**config.mk**
```make
export PLATFORM = asap7
export DESIGN_NAME = serial_read_buffer
export DESIGN_NICKNAME = d
export VERILOG_FILES = /design/src/rtl/serial_buf_pkg.sv /design/src/rtl/serial_read_buffer.sv
export SDC_FILE = /design/constraint.sdc
export NUM_CORES = 1
export LEC_CHECK = 0
export BUFFER_PORTS_ARGS = -buffer_cell BUFx4_ASAP7_75t_R
export CAP_MARGIN = 30
export CORE_MARGIN = 1
export CORE_UTILIZATION = 56
export CORNER = TC
export DETAILED_ROUTE_END_ITERATION = 16
export PLACE_DENSITY = 0.8
export SETUP_SLACK_MARGIN = 50.0
export SYNTH_ARGS = -nofsm -noshare
export SYNTH_HDL_FRONTEND = slang
export SYNTH_SLANG_ARGS = --single-unit
```
**constraint.sdc**
```tcl
# times in ps, capacitances in fF
create_clock -name sys_clk -period 280 [get_ports sys_clk]
set_input_delay 56 -clock sys_clk [delete_from_list [all_inputs] [get_ports sys_clk]]
set_output_delay 56 -clock sys_clk [all_outputs]
set_load 1 [all_outputs]
```
**src/rtl/serial_buf_pkg.sv**
```systemverilog
`timescale 1ns/1ps
`default_nettype none
// ============================================================================
// Module : serial_buf_pkg
// Brief  : Shared state encodings and count-width helper for the serial
//          read/write buffers.
// Rev    : 1.0  initial release
// ============================================================================
package serial_buf_pkg;

    typedef enum logic [0:0] {
        IDLE = 1'b0,
        READ = 1'b1
    } state_t;

    localparam int c_DEFAULT_BUF_SIZE = 8;

    // Wide enough to hold the full transfer length, not just the last index.
    function automatic int count_width(input int buf_size);
        return $clog2(buf_size + 1);
    endfunction

endpackage
`default_nettype wire

```
**src/rtl/serial_read_buffer.sv**
```systemverilog
`timescale 1ns/1ps
`default_nettype none
// ============================================================================
// Module : serial_read_buffer
// Brief  : Serial-in/parallel-out capture buffer with a left-justified result.
//          SERIAL_READ_BUF_LSB_FIRST_EN selects LSB-first bit placement.
// Rev    : 1.0  initial release
// ============================================================================
module serial_read_buffer
    import serial_buf_pkg::*;
#(
    parameter int BUF_SIZE        = c_DEFAULT_BUF_SIZE,
    parameter int READ_COUNT_SIZE = count_width(BUF_SIZE)
) (
    input  logic                       sys_clk,
    input  logic                       rst,
    input  logic                       start,
    input  logic                       read_sig,
    input  logic                       data_in,
    input  logic [READ_COUNT_SIZE-1:0] read_count,
    output logic [BUF_SIZE-1:0]        data_out,
    output logic                       done_sig
);

    localparam int                         c_IDX_W    = (BUF_SIZE > 1) ? $clog2(BUF_SIZE) : 1;
    localparam logic [READ_COUNT_SIZE-1:0] c_BUF_SIZE = READ_COUNT_SIZE'(BUF_SIZE);
    localparam logic [READ_COUNT_SIZE-1:0] c_ONE      = READ_COUNT_SIZE'(1);

    state_t                     r_state, w_state_nxt;
    logic [READ_COUNT_SIZE-1:0] r_n, w_n_nxt;
    logic [READ_COUNT_SIZE-1:0] r_cnt, w_cnt_nxt;
    logic [READ_COUNT_SIZE-1:0] w_cnt_inc;
    logic [READ_COUNT_SIZE-1:0] w_n_clamped;
    logic [BUF_SIZE-1:0]        r_data, w_data_nxt;
    logic [c_IDX_W-1:0]         w_idx;

    assign w_n_clamped = (read_count > c_BUF_SIZE) ? c_BUF_SIZE : read_count;
    assign w_cnt_inc   = r_cnt + c_ONE;

`ifdef SERIAL_READ_BUF_LSB_FIRST_EN
    // First bit lands at the bottom of the justified field.
    assign w_idx = c_IDX_W'(c_BUF_SIZE - r_n + r_cnt);
`else
    assign w_idx = c_IDX_W'(c_BUF_SIZE - c_ONE - r_cnt);
`endif

    always_comb begin
        w_state_nxt = r_state;
        w_n_nxt     = r_n;
        w_cnt_nxt   = r_cnt;
        w_data_nxt  = r_data;
        case (r_state)
            IDLE: begin
                // A strobe coinciding with start is dropped: capture begins next cycle.
                if (start && (read_count != '0)) begin
                    w_state_nxt = READ;
                    w_n_nxt     = w_n_clamped;
                    w_cnt_nxt   = '0;
                    w_data_nxt  = '0;
                end
            end
            READ: begin
                if (read_sig) begin
                    w_data_nxt[w_idx] = data_in;
                    w_cnt_nxt         = w_cnt_inc;
                    if (w_cnt_inc == r_n) begin
                        w_state_nxt = IDLE;
                    end
                end
            end
            default: w_state_nxt = IDLE;
        endcase
    end

    always_ff @(posedge sys_clk) begin
        if (rst) begin
            r_state <= IDLE;
            r_n     <= '0;
            r_cnt   <= '0;
            r_data  <= '0;
        end else begin
            r_state <= w_state_nxt;
            r_n     <= w_n_nxt;
            r_cnt   <= w_cnt_nxt;
            r_data  <= w_data_nxt;
        end
    end

    assign data_out = r_data;
    assign done_sig = (r_state == IDLE);

endmodule
`default_nettype wire

```
==> reports/qor.csv, run 1 <==
metric,value,unit
design area,17.9,µm²
ANT cells,0,
clk_skew,3.16,ps
"worst slack, placed",45.5,ps
Area contributors post-synth,"DFFHQNx1, AOI21x1, AO21x1, AO31x2, NAND2x1",
Setup TNS,0,ps
RSZ-0062 raised after global routing,yes,
"slowest stage cell, crit path",DFFHQNx2,
static leakage,16.4,nW
final WL,278,µm
Netlist cell types,26,
worst setup margin,51.4,ps
first drt pass iteration count,2,
Hold Crit Class,primary input to register,
adder-cell share of the synthesized area,0,%
CORE AREA,24.7,µm²
mean area per synthesized cell,0.128,µm²
CP Max Fanout,8,
CTS tree,built,
M4 wire length,21,µm
post-synth top area cell,DFFHQNx1,
H-tree Lvls,1,
hold-fix buffer count after cts,0,
Detail Route Antenna Nets,0,
CP max stage delay,69,ps
max-slew violations,0,
area delta synth->final,20.4,%
Top Layer Used,M5,
outcome,"finished, final reports clean",
initial drt markers,16,
clk slew on worst S/H paths,30,ps
"most common cell after layout, fill and taps aside",BUFx4,
Reg-to-Reg Start,r_cnt[1],
endpoints failing setup,0,
gr ovfl total,0,
reg-to-reg endpoint,r_state,
clock latency on the worst-skew pair,45,ps
DP Area,17.3,µm²
Tcrit/Tclk final,81.6,%
die area,51.1,µm²
effective utilization at floorplan,60.2,%
syn nets,125,
DR vias/cell,6.73,
vias in the first global route,1108,
crit path time final,229,ps
worst-case reg-to-reg path depth,5,
Synth Warn #,1,
Placer Congestion,0.478,
Root Driver,BUFx2,
largest net degree at the start of global routing,13,
critical path cell sequence,BUFx4f > BUFx4,
Final Hold Viols,0,
post-synthesis compound-gate area fraction,28.6,%
Post-Syn Area,14.9,µm²
num ports,18,
Synth Register Bits,17,
first-pass GRT wire length,451,µm
pwr dens,8070,nW/µm²
hold path cells,2,
xor/xnor cell area share of the yosys netlist,5.40,%
clock sinks,17,
Slew headroom,69.2,%
row count,18,
Post-Synthesis Cells,116,
Total GRT Usage,6.83,%
Synth top area share,33.4,%
sequential-to-total area share from yosys stat,33.4,%
largest family of logic cells by synthesized area,compound AO/OA/AOI/OAI gates,
endpoint type of the worst setup path,output port,
dpl hpwl,202,µm
die span in x,7.15,µm
CTS Buf Count,3,
Fmax achieved,4380,MHz
CP arrival,173,ps
final core occ,72.5,%
share of cells above drive strength 1,37.5,%
Simple-Gate Fraction of Synth Area,23.6,%
die height,7.15,µm
detailed-route DRC error count,0,
maximum VDD drop,3650,µV
DR vias,1157,
M3 routed WL,141,µm
Hold WS,35.1,ps
CP startpoint kind,register,
Max-cap violations,0,
most frequent cells in the layout,"BUFx4, DFFHQNx1, INVx1, AO21x1, AOI21x1",
Worst Path Required,224,ps
Hold EP,data_out[0],
worst slew pin tran,98.6,ps
wire length per cell,1.62,µm
critical path class,register to output port,
flop2flop setup slack,53,ps
number of port buffers,17,
clock buffer depth,2,
fin nets,146,
M2 WL,105,µm
Hold Startpoint,rst,
==> per-layer routing <==
layer | vias to the layer above | global-route usage (%)
M3 | 66 | 14.3
M6 | 0 | 0
M4 | 16 | 1.90
M7 | - | 0
M1 | 448 | -
M5 | 0 | 2.45
M2 | 627 | 14.4
==> cells in the mapped netlist <==
library cell and n:
AND2x2 3, AND2x4 1, AND3x1 4, AND5x1 1
AO21x1 12, AO22x2 1, AO31x2 3, AOI21x1 10
AOI221x1 1, BUFx2 4, BUFx3 1, BUFx6f 2
DFFHQNx1 17, INVx1 13, INVx2 2, NAND2x1 7
NOR2x1 5, NOR3x1 1, OA211x2 3, OA21x2 5
OAI21x1 1, OR3x1 5, OR4x1 5, OR5x1 4
XNOR2x2 3, XOR2x2 2
==> critical path: cells and delay by family (launching register included) <==
family,cells,cell delay (ps)
buffers and inverters,2,58
DFF,1,69
==> timing repair <==
item                                    in CTS  in global routing
endpoints found under the setup margin      10                 11
resized for setup                            1                  2
pin swaps                                    0                  1
gates cloned                                 0                  1
setup buffers                                1                  0
==> cell families after synthesis <==
logic type | Yosys count
buffers and inverters | 22
AOI/OAI and AO/OA | 36
and+or+nand+nor | 36
DFF | 17
xor gates and xnor gates | 5
==> through the flow <==
step           instances  power, W
5_1_grt              172  0.000147
4_1_cts              171  0.000143
3_3_place_gp         166  0.000108
2_1_floorplan        116  0.000102
6_report             172  0.000144
3_5_place_dp         166  0.000108
==> report_power, final <==
group	internal [W]	switching [W]	leakage, nW
registers	0.0000739	0.00000157	3.80
clock network	0.0000146	0.0000227	0.273
logic	0.0000148	0.0000168	12.3
==> flip-flops by register name, summed over array words and instances, names as in the netlist <==
register	cells
r_n	4
data_out	8
r_state	1
r_cnt	4
==> how the worst max path moves through the flow <==
| stage | slack, ps | cells past startpoint | endpoint | from |
|---|---|---|---|---|
| 2_1_floorplan | 70 | 6 | data_out[1] | r_state |
| 3_3_place_gp | 47 | 5 | data_out[3] | read_count[0] |
| 3_5_place_dp | 46 | 5 | data_out[1] | read_count[0] |
| 4_1_cts | 50 | 2 | done_sig | r_state |
| 5_1_grt | 46 | 2 | done_sig | r_state |
| 6_report | 51 | 2 | done_sig | r_state |
==> layout make-up <==
| cell class | count | area (µm²) |
|---|---|---|
| multi-input combinational | 78 | 8.69 |
| fill | 134 | 6.78 |
| sequential | 17 | 4.97 |
| tap | 36 | 1.05 |
| timing repair buffer | 22 | 2.20 |
| clock buffer | 4 | 0.292 |
| inverter | 15 | 0.685 |
Power figures use the tool's default switching activity.
==> run 2, diff against run 1 <==
==> constraint.sdc (replaced) <==
# times in ps, capacitances in fF
create_clock -name sys_clk -period 220 [get_ports sys_clk]
set_input_delay 44 -clock sys_clk [delete_from_list [all_inputs] [get_ports sys_clk]]
set_output_delay 44 -clock sys_clk [all_outputs]
set_load 1 [all_outputs]
==> run 2 against run 1 <==
Count of clock-buffer cells in the layout is the same. Highest routed layer unchanged. Power grew 33%. Non-clock buffer count grew 17. Register-to-register slack lost 41 ps. Flip-flop and latch count is the same. Critical path depth grew 3. Die area is the same. Global-route usage grew 1.6 points. Clock power grew 30%. Cell area grew 11%.
==> reports/qor.csv, run 2 (synthesis gave the netlist of run 1 again) <==
metric,value,unit,change
crit path time final,208,ps,
CP arrival,241,ps,was 173 ps
Worst Path Required,253,ps,was 224 ps
worst-case reg-to-reg path depth,5,,unchanged
Multi-input gate area,8.69,µm²,unchanged
hold path cells,2,,unchanged
static leakage,20.9,nW,was 16.4 nW
CP startpoint,r_state,,unchanged
CTS Buf Count,3,,unchanged
clk_skew,4.09,ps,was 3.16 ps
effective utilization at floorplan,60.2,%,unchanged
clk slew on worst S/H paths,31,ps,was 30 ps
die area,51.1,µm²,unchanged
worst slew pin tran,55.4,ps,was 98.6 ps
first-pass GRT wire length,524,µm,was 451 µm
"most common cell after layout, fill and taps aside",BUFx3,,was BUFx4
hold-fix buffer count after cts,0,,unchanged
CORE AREA,24.7,µm²,unchanged
maximum VDD drop,4920,µV,was 3650 µV
CP Max Fanout,6,,was 8
DR vias/cell,6.60,,was 6.73
FILL cells,121,,was 134
Slew headroom,82.7,%,was 69.2%
clock buffer depth,2,,unchanged
share of cells above drive strength 1,47.1,%,was 37.5%
vias in the first global route,1180,,was 1108
flop2flop setup slack,12,ps,was 53 ps
wire length per cell,1.70,µm,was 1.62 µm
Placer Congestion,0.505,,was 0.478
CTS tree,built,,unchanged
initial drt markers,21,,was 16
Tcrit/Tclk final,94.5,%,
max-slew violations,0,,unchanged
flip-flop count of the largest register after layout,8,,unchanged
M4 wire length,37,µm,was 21 µm
most frequent cells in the layout,"BUFx3, DFFHQNx1, INVx1, AO21x1",,"was BUFx4, DFFHQNx1, INVx1, AO21x1, AOI21x1"
number of port buffers,17,,unchanged
Root Driver,BUFx2,,unchanged
DR vias,1248,,was 1157
Total GRT Usage,8.45,%,was 6.83%
ANT cells,0,,unchanged
endpoint type of the worst setup path,register,,was output port
design area,19.9,µm²,was 17.9 µm²
Setup TNS,0,ps,unchanged
H-tree Lvls,1,,unchanged
Detail Route Antenna Nets,0,,unchanged
gr ovfl total,0,,unchanged
first drt pass iteration count,2,,unchanged
RSZ-0062 raised after global routing,yes,,unchanged
pwr dens,9660,nW/µm²,was 8070 nW/µm²
num ports,18,,unchanged
CP startpoint kind,register,,unchanged
endpoints failing setup,0,,unchanged
Reg-to-Reg Start,r_state,,was r_cnt[1]
row count,18,,unchanged
M3 routed WL,164,µm,was 141 µm
clock latency on the worst-skew pair,47,ps,was 45 ps
fin nets,163,,was 146
M2 WL,104,µm,was 105 µm
Hold Startpoint,rst,,unchanged
Fmax achieved,4810,MHz,
DP Area,17.7,µm²,was 17.3 µm²
outcome,"finished, final reports clean",,unchanged
die height,7.15,µm,unchanged
Hold EP,r_cnt[2],,was data_out[0]
final WL,321,µm,was 278 µm
Max-cap violations,0,,unchanged
detailed-route DRC error count,0,,unchanged
dpl hpwl,217,µm,was 202 µm
clock sinks,17,,unchanged
reg-to-reg endpoint,data_out[7],,was r_state
Final Hold Viols,0,,unchanged
Hold Crit Class,primary input to register,,unchanged
area delta synth->final,34.0,%,was 20.4%
sequential cell area,5.02,µm²,was 4.97 µm²
largest net degree at the start of global routing,13,,unchanged
die span in x,7.15,µm,unchanged
critical path class,register to register,,was register to output port
## run 2: how the worst max path moves through the flow
stage / endpoint / cells past startpoint / slack, ps
after floorplan: r_cnt[1] / 6 / 13
after global placement: data_out[6] / 5 / 2
after detailed placement: data_out[0] / 5 / 1
after CTS: r_state / 4 / 15
after global routing: r_state / 4 / 8
final: data_out[7] / 5 / 12
## run 2: routing by layer
metal  up-vias  share of wire, %  track usage, %
M7           -                 0               0
M6           0                 0               0
M5           0               4.7            4.23
M4          16                12            2.89
M3          98                51            17.4
M2         652                32            16.7
M1         482                 -               -
## run 2: through the flow
stage | power, W | hold slack, ps | utilization, % | setup slack [ps] | instances
after floorplan | 0.000131 | 42.1 | - | 13.0 | 116
after global placement | 0.000138 | 66.0 | 71.7 | 2.02 | 169
after detailed placement | 0.000139 | 66.7 | 71.7 | 1.15 | 169
after CTS | 0.000190 | 21.4 | 78.8 | 15.4 | 184
after global routing | 0.000197 | 21.3 | 80.7 | 8.33 | 189
final | 0.000192 | 23.3 | 80.7 | 12.1 | 189
## run 2: power breakdown
group          total [W]  internal, W  switching (W)
Clock          0.0000486    0.0000186      0.0000300
Sequential     0.0000969    0.0000942     0.00000270
Combinational  0.0000468    0.0000242      0.0000226
## run 2: timing repair
item / 4_1_cts / 5_1_grt
gates resized for setup: 20 / 1
pin swaps: 7 / 2
setup buffers: 10 / 5
gates cloned: 1 / 0
endpoints found under the setup margin: 26 / 26
## run 2: critical path, cell delays in order (launching register included)
cell and delay, ps:
DFFHQNx2 70, BUFx6f 25, AND2x4 23, AO22x2 36, AO21x1 27, AOI21x1 12
## run 2: cell type report
class / instances / share of cell area (%)
clock buffer: 4 / 1.47
tap: 36 / 5.27
multi-input combinational: 78 / 43.7
sequential: 17 / 25.2
inverter: 15 / 3.74
timing repair buffer: 39 / 20.7
==> run 3, diff against run 2 <==
--- a/config.mk
+++ b/config.mk
@@ -8,10 +8,10 @@
 export BUFFER_PORTS_ARGS = -buffer_cell BUFx4_ASAP7_75t_R
 export CAP_MARGIN = 30
 export CORE_MARGIN = 1
-export CORE_UTILIZATION = 56
+export CORE_UTILIZATION = 59
 export CORNER = TC
 export DETAILED_ROUTE_END_ITERATION = 16
-export PLACE_DENSITY = 0.8
+export PLACE_DENSITY = 0.84
 export SETUP_SLACK_MARGIN = 50.0
 export SYNTH_ARGS = -nofsm -noshare
 export SYNTH_HDL_FRONTEND = slang
==> constraint.sdc (replaced) <==
# times in ps, capacitances in fF
create_clock -name sys_clk -period 240 [get_ports sys_clk]
set_input_delay 48 -clock sys_clk [delete_from_list [all_inputs] [get_ports sys_clk]]
set_output_delay 48 -clock sys_clk [all_outputs]
set_load 1 [all_outputs]
==> run 3 against run 2 <==
Cell count decreased by 4.8%. Flip-flop and latch count unchanged. Count of clock-buffer cells in the layout unchanged. Cell area decreased by 4.5%. Critical path depth decreased by 1. Critical path type unchanged.
==> reports/qor.csv, run 3 (synthesis gave the netlist of run 1 again) <==
metric,value,unit,change
flip-flop count of the largest register after layout,8,,unchanged
share of cells above drive strength 1,42.4,%,was 47.1%
hold-fix buffer count after cts,0,,unchanged
die span in x,7.02,µm,was 7.15 µm
Root Driver,BUFx2,,unchanged
Total GRT Usage,7.01,%,was 8.45%
pwr dens,9100,nW/µm²,was 9660 nW/µm²
clk_skew,3.24,ps,was 4.09 ps
most frequent cells in the layout,"DFFHQNx1, INVx1, AO21x1, BUFx3, AOI21x1",,"was BUFx3, DFFHQNx1, INVx1, AO21x1"
wire length per cell,1.52,µm,was 1.70 µm
gr ovfl total,0,,unchanged
Slew headroom,84.0,%,was 82.7%
row count,18,,unchanged
ANT cells,0,,unchanged
DR vias,1171,,was 1248
Placer Congestion,0.509,,was 0.505
Final Hold Viols,0,,unchanged
worst slew pin tran,51.2,ps,was 55.4 ps
"most common cell after layout, fill and taps aside",DFFHQNx1,,was BUFx3
effective utilization at floorplan,61.5,%,was 60.2%
endpoints failing setup,0,,unchanged
Hold Crit Class,primary input to register,,unchanged
CTS tree,built,,unchanged
vias in the first global route,1081,,was 1180
static leakage,18.8,nW,was 20.9 nW
maximum VDD drop,4160,µV,was 4920 µV
clock buffer depth,2,,unchanged
DR vias/cell,6.51,,was 6.60
dpl hpwl,194,µm,was 217 µm
clock sinks,17,,unchanged
clock latency on the worst-skew pair,45,ps,was 47 ps
Worst Path Required,277,ps,was 253 ps
clk slew on worst S/H paths,31,ps,about the same
first drt pass iteration count,2,,unchanged
Setup TNS,0,ps,unchanged
CTS Buf Count,3,,unchanged
total power draw,0.000173,W,was 0.000192 W
die height,7.02,µm,was 7.15 µm
H-tree Lvls,1,,unchanged
num ports,18,,unchanged
outcome,"finished, final reports clean",,unchanged
first-pass GRT wire length,457,µm,was 524 µm
area delta synth->final,27.9,%,was 34.0%
critical path class,register to register,,unchanged
M3 routed WL,123,µm,was 164 µm
Max-cap violations,0,,unchanged
CP Max Fanout,5,,was 6
detailed-route DRC error count,0,,unchanged
endpoint type of the worst setup path,register,,unchanged
die area,49.3,µm²,was 51.1 µm²
Tcrit/Tclk final,84.6,%,was 94.5%
initial drt markers,15,,was 21
max-slew violations,0,,unchanged
crit path time final,203,ps,was 208 ps
M4 wire length,32,µm,was 37 µm
Fmax achieved,4920,MHz,was 4810 MHz
largest net degree at the start of global routing,13,,unchanged
M2 WL,108,µm,was 104 µm
Detail Route Antenna Nets,0,,unchanged
final WL,273,µm,was 321 µm
CP startpoint kind,register,,unchanged
fin nets,154,,was 163
CORE AREA,24.1,µm²,was 24.7 µm²
RSZ-0062 raised after global routing,yes,,unchanged
number of port buffers,17,,unchanged
CP arrival,240,ps,was 241 ps
-- run 3: cell types whose count changed in the layout (fill, tap and decap cells not counted), sizes merged --
cell / delta
BUF: -9
-- run 3: per-stage QoR --
| step | instances | cell area, µm² | setup slack (ps) | util [%] | hold slack, ps |
|---|---|---|---|---|---|
| after floorplan | 116 | 14.9 | 33.0 | - | 46.1 |
| after global placement | 168 | 17.6 | 15.6 | 72.9 | 65.9 |
| after detailed placement | 168 | 17.6 | 15.0 | 72.9 | 66.7 |
| after CTS | 178 | 18.6 | 37.9 | 77.0 | 27.2 |
| after global routing | 180 | 19.0 | 33.1 | 78.7 | 27.6 |
| final | 180 | 19.0 | 36.9 | 78.7 | 26.9 |
-- run 3: worst paths after layout --
| path | startpoint | endpoint | slack (ps) | cells past startpoint |
|---|---|---|---|---|
| min reg2reg | data_out[7] | data_out[7] | 66 | 2 |
| max | r_state | data_out[5] | 37 | 4 |
| max reg2reg | r_state | data_out[5] | 37 | 4 |
| min | rst | r_cnt[2] | 27 | 2 |
-- run 3: cell type report --
cell class,count,area [µm²]
Fill cell,122,5.15
Multi-Input combinational cell,78,8.69
Timing Repair Buffer,30,3.24
Sequential cell,17,4.99
Clock buffer,4,0.292
Tap cell,36,1.05
Inverter,15,0.744
-- run 3: layer usage --
| metal | vias to the layer above | global-route usage [%] | part of all wire, % |
|---|---|---|---|
| M1 | 464 | - | - |
| M2 | 610 | 16.6 | 40 |
| M3 | 85 | 13.5 | 45 |
| M4 | 12 | 1.77 | 12 |
| M5 | 0 | 2.50 | 2.9 |
| M6 | 0 | 0 | 0 |
| M7 | - | 0 | 0 |
-- run 3: where the power goes --
part / total [W] / internal (W) / switching, W
sequential: 0.0000887 / 0.0000862 / 0.00000250
combinational: 0.0000401 / 0.0000207 / 0.0000194
clock: 0.0000441 / 0.0000170 / 0.0000270
total: 0.000173 / 0.000124 / 0.0000489
-- run 3: worst max-delay path: stages, from the launching register on --
cell	delay, ps
DFFHQNx2	81
BUFx6f	29
OR5x1	46
OAI21x1	10
OA211x2	27
-- run 3: timing repair --
item | CTS | global route
pin swaps | 4 | 4
gates resized for setup | 4 | 9
setup endpoints to repair | 15 | 23
gates cloned | 1 | 0
setup buffers | 5 | 2
